## src/rtl/health_alarm_sequencer.sv

```systemverilog
// Debounces five health sources into pending events and serves them one at a time, fixed priority, on a valid/ack alarm port.
// Latency: DEBOUNCE_CYCLES edges to pending, +1 edge to alarmValid; alarmValid holds until alarmAck, then at least 2 idle cycles.
module health_alarm_sequencer #(
  parameter int unsigned DEBOUNCE_CYCLES = 4,
  parameter logic [3:0]  GLYCEMIC_LIMIT  = 4'd10,
  parameter int unsigned ACK_TIMEOUT     = 16,
  parameter int unsigned CNT_W           = 8
) (
  input  logic             clk,
  input  logic             rstN,
  input  logic             presureAbnormality,
  input  logic             bloodAbnormality,
  input  logic             fallDetected,
  input  logic [3:0]       glycemicIndex,
  input  logic             temperatureAbnormality,
  input  logic             alarmAck,
  output logic             alarmValid,
  output logic [2:0]       alarmCode,
  output logic             escalate,
  output logic [4:0]       pendingMask,
  output logic [CNT_W-1:0] eventCount
);

  localparam int unsigned TO_W   = $clog2(ACK_TIMEOUT + 1);
  localparam logic [3:0]  DB_MAX = 4'(DEBOUNCE_CYCLES);
  localparam logic [3:0]  DB_PRE = 4'(DEBOUNCE_CYCLES - 1);
  localparam logic [TO_W-1:0] TO_MAX = TO_W'(ACK_TIMEOUT);

  typedef enum logic [1:0] {IDLE, ALARM, GAP} stateT;

  stateT            state, stateNxt;
  logic [4:0]       raw, qualify, clearMask, pendNxt;
  logic [3:0]       dbCnt [5];
  logic [2:0]       topIdx, served, servedNxt, codeNxt;
  logic [TO_W-1:0]  toCnt, toNxt;
  logic             validNxt, escNxt;
  logic [CNT_W-1:0] cntNxt;

  // Bit order doubles as priority: bit 0 (fall) is served first.
  assign raw = {glycemicIndex > GLYCEMIC_LIMIT, temperatureAbnormality,
                bloodAbnormality, presureAbnormality, fallDetected};

  always_ff @(posedge clk or negedge rstN) begin
    if (!rstN) begin
      for (int i = 0; i < 5; i++) dbCnt[i] <= '0;
    end else begin
      for (int i = 0; i < 5; i++) begin
        if (!raw[i])              dbCnt[i] <= '0;
        else if (dbCnt[i] != DB_MAX) dbCnt[i] <= dbCnt[i] + 4'd1;
      end
    end
  end

  // One qualifying pulse per continuous high run, on the edge the counter reaches DB_MAX.
  always_comb begin
    qualify = '0;
    for (int i = 0; i < 5; i++) qualify[i] = raw[i] && (dbCnt[i] == DB_PRE);
  end

  always_comb begin
    topIdx = '0;
    for (int i = 4; i >= 0; i--) if (pendingMask[i]) topIdx = 3'(i);
  end

  always_comb begin
    stateNxt  = state;
    validNxt  = alarmValid;
    codeNxt   = alarmCode;
    escNxt    = escalate;
    toNxt     = toCnt;
    servedNxt = served;
    cntNxt    = eventCount;
    clearMask = '0;
    case (state)
      IDLE: begin
        validNxt = 1'b0;
        codeNxt  = '0;
        escNxt   = 1'b0;
        toNxt    = '0;
        if (|pendingMask) begin
          servedNxt = topIdx;
          codeNxt   = topIdx + 3'd1;
          validNxt  = 1'b1;
          stateNxt  = ALARM;
        end
      end
      ALARM: begin
        if (alarmAck) begin
          clearMask = 5'b00001 << served;
          if (eventCount != {CNT_W{1'b1}}) cntNxt = eventCount + 1'b1;
          validNxt = 1'b0;
          codeNxt  = '0;
          escNxt   = 1'b0;
          toNxt    = '0;
          stateNxt = GAP;
        end else begin
          if (toCnt != TO_MAX) toNxt = toCnt + 1'b1;
          escNxt = escalate | (toNxt == TO_MAX);
        end
      end
      GAP: begin
        validNxt = 1'b0;
        codeNxt  = '0;
        stateNxt = IDLE;
      end
      default: begin
        validNxt = 1'b0;
        codeNxt  = '0;
        escNxt   = 1'b0;
        toNxt    = '0;
        stateNxt = IDLE;
      end
    endcase
    // A re-qualification on the ack edge wins over the clear.
    pendNxt = (pendingMask & ~clearMask) | qualify;
  end

  always_ff @(posedge clk or negedge rstN) begin
    if (!rstN) begin
      state       <= IDLE;
      alarmValid  <= 1'b0;
      alarmCode   <= '0;
      escalate    <= 1'b0;
      toCnt       <= '0;
      served      <= '0;
      eventCount  <= '0;
      pendingMask <= '0;
    end else begin
      state       <= stateNxt;
      alarmValid  <= validNxt;
      alarmCode   <= codeNxt;
      escalate    <= escNxt;
      toCnt       <= toNxt;
      served      <= servedNxt;
      eventCount  <= cntNxt;
      pendingMask <= pendNxt;
    end
  end

endmodule

```

## config.mk

```make
export PLATFORM = ihp-sg13g2
export DESIGN_NAME = health_alarm_sequencer
export DESIGN_NICKNAME = d
export VERILOG_FILES = /design/src/rtl/health_alarm_sequencer.sv
export SDC_FILE = /design/constraint.sdc
export NUM_CORES = 1
export LEC_CHECK = 0
export ABC_AREA = 1
export BUFFER_PORTS_ARGS = -buffer_cell sg13g2_buf_1
export CAP_MARGIN = 20
export CORE_MARGIN = 18
export CORE_UTILIZATION = 26
export DETAILED_ROUTE_END_ITERATION = 6
export PLACE_DENSITY = 0.53
export SLEW_MARGIN = 20
export SYNTH_ARGS = -nofsm -noshare
export SYNTH_HDL_FRONTEND = slang
export SYNTH_SLANG_ARGS = --single-unit
```

## constraint.sdc

```tcl
create_clock -name clk -period 0.9 [get_ports clk]
set_input_delay 0.135 -clock clk [delete_from_list [all_inputs] [get_ports clk]]
set_output_delay 0.135 -clock clk [all_outputs]
set_load 0.005 [all_outputs]
```

# Word-level counts from Yosys, hierarchy flattened
# Index checks and enable logic that the tools add are counted.
# Widths: inputs -> output; s select.
# totals
reg_bits	48
out_inout_bits	18
wordCells	92
# classes
n_addsub	8
order_cmp	1
n_eq_ne	22
shifts	1
muxes	33
bitwise	4
reduce_logical	10
# ops
op	n
$mux 4	10
$mux 5	6
$mux 3	7
$add 4x1->4 const B	5
$eq 4x2->1 const B	5
$ne 4x3->1 const B	5
$ne 2x1->1 const B	5
$pmux 5 s2	1
$add 8x1->8 const B	1
$ne 8x8->1 const B	1
$pmux 3 s2	1
$add 5x1->5 const B	1
$and 5x5->5	1
$eq 5x5->1 const B	1
$logic_and 1x1->1	5
$ne 5x5->1 const B	1
$not 5->5	1
$or 5x5->5	1
$reduce_or 5->1	1
$shl 1x3->5 const A	1
$gt 4x4->1 const B	1
$mux 2	2
$ne 2x2->1 const B	2
$pmux 1 s2	2
9 further kinds	12

# Logic depth before layout (Yosys ltp)
# Gate-level depths: netlist (run 1).
# logic_depth
ltp_word	8
ltp_mapped	8
depth_no_buf	7

# Worst setup path after synthesis (run 1)
# OpenSTA, ideal clock, no wires.
# synth_path
path_kind	reg-to-reg
start	reg eventCount[0]
end	reg eventCount[0]
setup_time_ps	119
arrival_time_ps	822
required_ps	781
slack_ps	-41
path_stages_with_launch	7
period_less_slack_ps	941
cell_sequence	dfrbpq_1 > nand2_2 > nor3_2 > nand4_1 > nand2_2 > nand2_1 > nand2_1
# synth_via
elab_chain_len	2
word_cells_on_any_way	3
# synth_rtl
element	line_no	source
start, declared	21	output logic [CNT_W-1:0] eventCount
start signal, assigned	135	eventCount <= cntNxt;
parallel branches: the longest is 2 deep, another holds $add 8x1->8	--	
# Several ways; the timed one is not identified.
# A chain may end at the register's enable or synchronous reset.

# Final worst setup path (run 1)
# layout_path
start	reg eventCount[1]
end	reg eventCount[0]
# layout_via
elab_chain_len	2
# layout_rtl
element	line_no	source
$ne 8x8->1	90	if (eventCount != {CNT_W{1'b1}}) cntNxt = eventCount + 1'b1;
$reduce_and 3->1 (no source line)	--	
# No other way between the ends.

==> metrics.md, run 1 <==
| Metric | Value |
|---|---|
| Run status | `complete, but fails checks` |
| Failing checks | `setup timing` |
| Routed len/inst | `19.52 um` |
| Hold Crit Start | `presureAbnormality` |
| Largest net degree at the start of global routing | `9` |
| Slew margin rel. | `91.77%` |
| Fin crit share | `104.2%` |
| Worst skew pair latency | `230 ps` |
| Crit Path Category | `reg2reg` |
| R2R Path Start | `eventCount[1]$_DFFE_PN0P_` |
| Worst-path fanout max | `6` |
| Final Hold Viols | `0` |
| Antenna cell count | `0` |
| First drt pass iteration count | `4` |
| Initial Util | `26.91%` |
| Hold Path Class | `in2reg` |
| N_taps | `0` |
| Chip width | `160.7 um` |
| Die height | `160.7 um` |
| R2R setup slack | `-40 ps` |
| Area delta synth->final | `18.43%` |
| Die area | `25840 um2` |
| # placed instances | `315` |
| Mean Syn Cell Area | `15.87 um2` |
| CTS tree | `done` |
| Core ar. | `15040 um2` |
| Post-Synthesis Cells | `255` |
| Commonest non-fill, non-tap cell in the layout | `buf_1` |
| First-pass GRT wire length | `10900 um` |
| Share of layout cells above drive strength 1 | `12.13%` |
| Clock Tree Buf Depth | `2` |
| Pwr Density | `1224 nW/um2` |
| Synthesized net count | `266` |
| Critical-path top delay cell | `dfrbpq_2` |
| Clock Sink Count | `48` |
| Hold EP | `dbCnt[15]$_DFFE_PN0P_` |
| Mapped Area | `4046 um2` |
| All-Layer GR Usage | `3.755%` |
| Slowest stage delay, CP | `200 ps` |
| CP Cell Sequence | `nand2_2, nor3_2, buf_1, nand4_1, buf_2, nand2_2, nand2_1, nand2_1` |
| Final-report setup violation count | `6` |
| TNS Setup | `-205.4 ps` |
| Worst-margin pin slew | `206.5 ps` |
| Worst Skew | `2.916 ps` |
| DRT antenna net count | `0` |
| Unrepaired setup endpoints after global routing | `yes` |
| Metal3 wire len | `3224 um` |
| Register area share after synthesis | `58.12%` |
| Ys flop type | `dfrbpq_1` |
| Startpoint Class | `register` |
| Pleak | `650.4 nW` |
| VDD IR max | `13.30 mV` |
| Port-buffer cells | `28` |
| WL Metal2 | `3349 um` |
| Yosys reg bits | `48` |
| Worst hold stages | `3` |
| Number of unique standard cell types used by synthesis | `19` |
| Initial drt markers | `80` |
| TritonCTS buffer count | `9` |
| # hold bufs at CTS | `0` |
| Routed wl Metal4 | `24 um` |
| Maxcap violations | `0` |
| RePlAce Congestion | `0.4703` |
| Post-route insts no fill | `338` |
| I/O pins | `29` |
| Antenna violations before repair | `0` |
| Most frequent cells in the layout | `65 x buf_1, 41 x dfrbpq_1, 40 x inv_1` |
| Max H-tree Level | `3` |
| CTS clk-pin slew, worst paths | `50 ps` |
| Max-fanout violation count | `0` |
| Grt total ovfl | `0` |
| Fmax achieved | `1066 MHz` |
| Post-route setup slack | `-37.90 ps` |
| Via Count | `1790` |
| Final wirelength | `6599 um` |
| Via density per instance | `5.296` |
| Yosys warns | `1` |
| Post-place setup slack | `-20.56 ps` |
| CP Capture Type | `register` |
| DP HPWL | `5120 um` |
| WP data arrival | `1050 ps` |
| Vias in the first global route | `1857` |
| DRC Markers | `0` |
| Min Tclk post-route | `937.9 ps` |
| Worst r2r dst | `eventCount[0]$_DFFE_PN0P_` |
| Root Buffer | `buf_4` |
| Placement Rows | `32` |
| Worst R2R Path Depth | `8` |
| Number of nets in the layout | `344` |
| Required @ worst endpoint | `1010 ps` |
| Final Max Slew Viols | `0` |
-- cells in the mapped netlist (2+ instances only) --
library cell,number,area (um2)
and3_1,4,50.80
dfrbpq_1,48,2351
nand2_2,2,21.77
o21ai_1,16,145.2
xnor2_1,10,145.2
xor2_1,3,43.55
a21oi_1,6,54.43
inv_1,43,234.1
nand4_1,5,54.43
nand2_1,40,290.3
nor2b_1,3,27.22
nor2_1,33,239.5
nor3_1,21,190.5
nand3_1,16,145.2
-- worst max-delay path, delay by kind of cell (launching register included) --
family                 cells  cell delay (ps)
buffers and inverters      2              230
DFF                        1              200
and+or+nand+nor            6              390
-- metal layers --
layer / part of all wire, % / global-route usage, %
Metal5: 0 / 0
Metal4: 0.36 / 0
Metal3: 49 / 6.856
Metal2: 51 / 8.301
-- power by group --
group,internal [W],switching (W)
clock,0.000455,0.000458
combinational,0.000539,0.000745
sequential,0.00350,0.000172
total,0.00449,0.00138
-- stage by stage --
step	util, %	power, W	area [um2]	hold slack (ps)
floorplan	-	0.004339	4053	232.0
global placement	29.96	0.004890	4505	260.0
detailed placement	29.96	0.004904	4505	262.4
CTS	31.31	0.005849	4708	102.4
global route	31.87	0.006248	4792	97.09
finish	31.87	0.005867	4792	113.9
-- layout make-up --
cell class                      count  area, um2
Multi-Input combinational cell    162       1481
Inverter                           43      239.5
Fill cell                        1019      10250
Clock buffer                       16      181.4
Timing Repair Buffer               69      526.2
Sequential cell                    48       2364
-- cell families after synthesis --
kind of cell	Yosys count	synth area share (%)
xor gates and xnor gates	13	4.664
buffers and inverters	45	6.188
and+or+nand+nor	127	26.10
DFF	48	58.12
AOI/OAI and AO/OA	22	4.933
-- repair_timing --
| action | 4_1_cts | 5_1_grt |
|---|---|---|
| setup endpoints to repair | 7 | 23 |
| hold endpoints to repair | 0 | 0 |
| gates resized for setup | 3 | 15 |
| pin swaps | 0 | 9 |
| setup buffers | 2 | 5 |
-- sequential cells by signal, summed over array words and instances, names as in the netlist --
signal,count
dbCnt,20
eventCount,8
pendingMask,5
toCnt,5
alarmCode,3
served,3
state,2
alarmValid,1
escalate,1
-- worst max path at each step --
stage,to,depth (start not counted),startpoint
2_1_floorplan,eventCount[4]$_DFFE_PN0P_,6,eventCount[0]$_DFFE_PN0P_
3_3_place_gp,eventCount[5]$_DFFE_PN0P_,5,eventCount[0]$_DFFE_PN0P_
3_5_place_dp,eventCount[6]$_DFFE_PN0P_,6,state[1]$_DFFE_PN0P_
4_1_cts,eventCount[5]$_DFFE_PN0P_,5,eventCount[0]$_DFFE_PN0P_
5_1_grt,eventCount[6]$_DFFE_PN0P_,6,eventCount[1]$_DFFE_PN0P_
6_report,eventCount[0]$_DFFE_PN0P_,8,eventCount[1]$_DFFE_PN0P_
Note: power is estimated with default switching activity, not from simulation.
==> inputs of run 2 (changes only) <==
==> constraint.sdc (replaced) <==
create_clock -name clk -period 0.8 [get_ports clk]
set_input_delay 0.12 -clock clk [delete_from_list [all_inputs] [get_ports clk]]
set_output_delay 0.12 -clock clk [all_outputs]
set_load 0.005 [all_outputs]
==> run 2 against run 1 <==
Effect of this change: the run still ends with setup timing unresolved; final cell count increased by 6.2%; first-iteration DRC count decreased by 48%; clock skew up 1.9 ps; critical path depth down 1; global-route usage rose by 0.13 points; power rose by 20%; clock power grew 16%; design area rose by 7.4%; largest power group unchanged.
==> metrics.md, run 2 (synthesized netlist as in run 1, its figures left out) <==
| Metric | Value |
|---|---|
| Run status | `complete, but fails checks (unchanged)` |
| Clock Sink Count | `48 (unchanged)` |
| CTS clk-pin slew, worst paths | `50 ps (about the same)` |
| Die area | `25840 um2 (unchanged)` |
| Number of nets in the layout | `365 (was 344)` |
| Final wirelength | `7001 um (was 6599 um)` |
| Finished Cell Area | `5146 um2 (was 4792 um2)` |
| Fmax achieved | `1138 MHz (was 1066 MHz)` |
| Placement Rows | `32 (unchanged)` |
| Unrepaired setup endpoints after global routing | `yes (unchanged)` |
| R2R Path Start | `eventCount[2]$_DFFE_PN0P_ (was eventCount[1]$_DFFE_PN0P_)` |
| Antenna cell count | `0 (unchanged)` |
| Hold Crit Start | `temperatureAbnormality (was presureAbnormality)` |
| Post-place setup slack | `-105.9 ps (was -20.56 ps)` |
| Metal3 wire len | `3182 um (was 3224 um)` |
| DP HPWL | `5310 um (was 5120 um)` |
| Fillcell total | `1005 (was 1019)` |
| Startpoint Class | `register (unchanged)` |
| Most frequent cells in the layout | `75 x buf_1, 39 x inv_1, 38 x dfrbpq_1 (was 65 x buf_1, 41 x dfrbpq_1, 40 x inv_1)` |
| Final Hold Viols | `0 (unchanged)` |
| Worst-path fanout max | `6 (unchanged)` |
| Via Count | `1914 (was 1790)` |
| Hold slack | `92.42 ps (was 113.9 ps)` |
| Routed len/inst | `19.50 um (was 19.52 um)` |
| Antenna violations before repair | `0 (unchanged)` |
| Worst r2r dst | `eventCount[2]$_DFFE_PN0P_ (was eventCount[0]$_DFFE_PN0P_)` |
| Worst skew pair latency | `230 ps (about the same)` |
| Slew margin rel. | `94.75% (was 91.77%)` |
| Port-buffer cells | `28 (unchanged)` |
| Routed wl Metal4 | `31 um (was 24 um)` |
| Max-fanout violation count | `0 (unchanged)` |
| Initial Util | `26.91% (unchanged)` |
| CP Cell Sequence | `inv_1, nor3_2, nand4_1, buf_4, nand2_2, nand2_1, nand2_1 (was nand2_2, nor3_2, buf_1, nand4_1, buf_2, nand2_2, nand2_1, nand2_1)` |
| Worst R2R Path Depth | `7 (was 8)` |
| # hold bufs at CTS | `0 (unchanged)` |
| Vias in the first global route | `1940 (was 1857)` |
| Placed cell areas | `4694 um2 (was 4505 um2)` |
| Max reg flops | `20 (unchanged)` |
| Maxcap violations | `0 (unchanged)` |
| R2R setup slack | `-80 ps (was -40 ps)` |
| Hold EP | `dbCnt[7]$_DFFE_PN0P_ (was dbCnt[15]$_DFFE_PN0P_)` |
| Fin crit share | `109.8% (was 104.2%)` |
| Grt total ovfl | `0 (unchanged)` |
| WL Metal2 | `3787 um (was 3349 um)` |
| Worst-margin pin slew | `131.7 ps (was 206.5 ps)` |
| Worst Skew | `4.814 ps (was 2.916 ps)` |
| TritonCTS buffer count | `9 (unchanged)` |
| CP most frequent cell | `nand2_1` |
| Worst hold stages | `3 (unchanged)` |
| First-pass GRT wire length | `11460 um (was 10900 um)` |
| CP Capture Type | `register (unchanged)` |
| VDD IR max | `16.04 mV (was 13.30 mV)` |
| Core ar. | `15040 um2 (unchanged)` |
| Pleak | `636.3 nW (was 650.4 nW)` |
| DRC Markers | `0 (unchanged)` |
| All-Layer GR Usage | `3.886% (was 3.755%)` |
| Final Max Slew Viols | `0 (unchanged)` |
| Area delta synth->final | `27.17% (was 18.43%)` |
| I/O pins | `29 (unchanged)` |
| CTS tree | `done (unchanged)` |
| Min Tclk post-route | `878.5 ps (was 937.9 ps)` |
| Failing checks | `setup timing (unchanged)` |
| N_taps | `0 (unchanged)` |
| Final-report setup violation count | `11 (was 6)` |
| Initial drt markers | `42 (was 80)` |
| TNS Setup | `-508.4 ps (was -205.4 ps)` |
| DRT antenna net count | `0 (unchanged)` |
| Post-route setup slack | `-78.50 ps (was -37.90 ps)` |
| Chip width | `160.7 um (unchanged)` |
| Via density per instance | `5.331 (was 5.296)` |
| Biggest register | `dbCnt (unchanged)` |
| Commonest non-fill, non-tap cell in the layout | `buf_1 (unchanged)` |
| Clock Tree Buf Depth | `2 (unchanged)` |
| Pwr Density | `1371 nW/um2 (was 1224 nW/um2)` |
| RePlAce Congestion | `0.4637 (was 0.4703)` |
| Required @ worst endpoint | `920 ps (was 1010 ps)` |
| Largest net degree at the start of global routing | `9 (unchanged)` |
| WP data arrival | `1000 ps (was 1050 ps)` |
| Max H-tree Level | `3 (unchanged)` |
| Seq. cell area | `2370 um2 (was 2364 um2)` |
| Total power | `0.007054 W (was 0.005867 W)` |
| Share of layout cells above drive strength 1 | `19.50% (was 12.13%)` |
| Top flop regs | `dbCnt: 20 flops, eventCount: 8 flops (unchanged)` |
| Root Buffer | `buf_4 (unchanged)` |
| Slowest stage delay, CP | `210 ps (was 200 ps)` |
| Die height | `160.7 um (unchanged)` |
| First drt pass iteration count | `4 (unchanged)` |
| Hold Path Class | `in2reg (unchanged)` |
| Crit Path Category | `reg2reg (unchanged)` |
| Critical-path top delay cell | `dfrbpq_2 (unchanged)` |
| Area of the multi-input gates | `1557 um2 (was 1481 um2)` |
run 2: cell type report:
class | instances | share of cell area (%)
Sequential cell | 48 | 46.05
Multi-Input combinational cell | 162 | 30.25
Timing Repair Buffer | 90 | 15.48
Inverter | 43 | 4.690
Clock buffer | 16 | 3.526
run 2: repair_timing:
item / 4_1_cts / 5_1_grt
setup endpoints to repair: 21 / 31
pin swaps: 11 / 10
gates cloned: 0 / 0
setup buffers: 8 / 3
resized for setup: 22 / 21
run 2: metrics by stage:
stage	utilization, %	std cells
after CTS	33.46	357
after floorplan	-	255
final	34.22	359
after global routing	34.22	359
after detailed placement	31.21	333
after global placement	31.21	333
run 2: power by group:
group / total [W] / internal [W] / switching [W]
clock network: 0.00106 / 0.000512 / 0.000548
registers: 0.00415 / 0.00394 / 0.000212
logic: 0.00184 / 0.000875 / 0.000965
total: 0.00705 / 0.00533 / 0.00172
run 2: critical path: cells and delay by family, from the launching register on:
family / cells / cell delay, ps
and+or+nand+nor: 5 / 410
DFF: 1 / 210
buffers and inverters: 2 / 160
run 2: worst max path at each step:
stage | end | cells past startpoint | start | slack [ps]
6_report | eventCount[2]$_DFFE_PN0P_ | 7 | eventCount[2]$_DFFE_PN0P_ | -80
3_3_place_gp | eventCount[5]$_DFFE_PN0P_ | 5 | eventCount[1]$_DFFE_PN0P_ | -100
4_1_cts | eventCount[2]$_DFFE_PN0P_ | 7 | eventCount[0]$_DFFE_PN0P_ | -80
5_1_grt | eventCount[0]$_DFFE_PN0P_ | 7 | eventCount[1]$_DFFE_PN0P_ | -200
3_5_place_dp | eventCount[5]$_DFFE_PN0P_ | 5 | eventCount[1]$_DFFE_PN0P_ | -110
2_1_floorplan | eventCount[4]$_DFFE_PN0P_ | 6 | eventCount[0]$_DFFE_PN0P_ | -100
run 2: layer usage:
metal   GRT usage, %  share of wire, %  up-vias
Metal2         9.306                54      838
Metal1             -                 -     1062
Metal5             0                 0        -
Metal4             0              0.44        0
Metal3         6.547                45       14
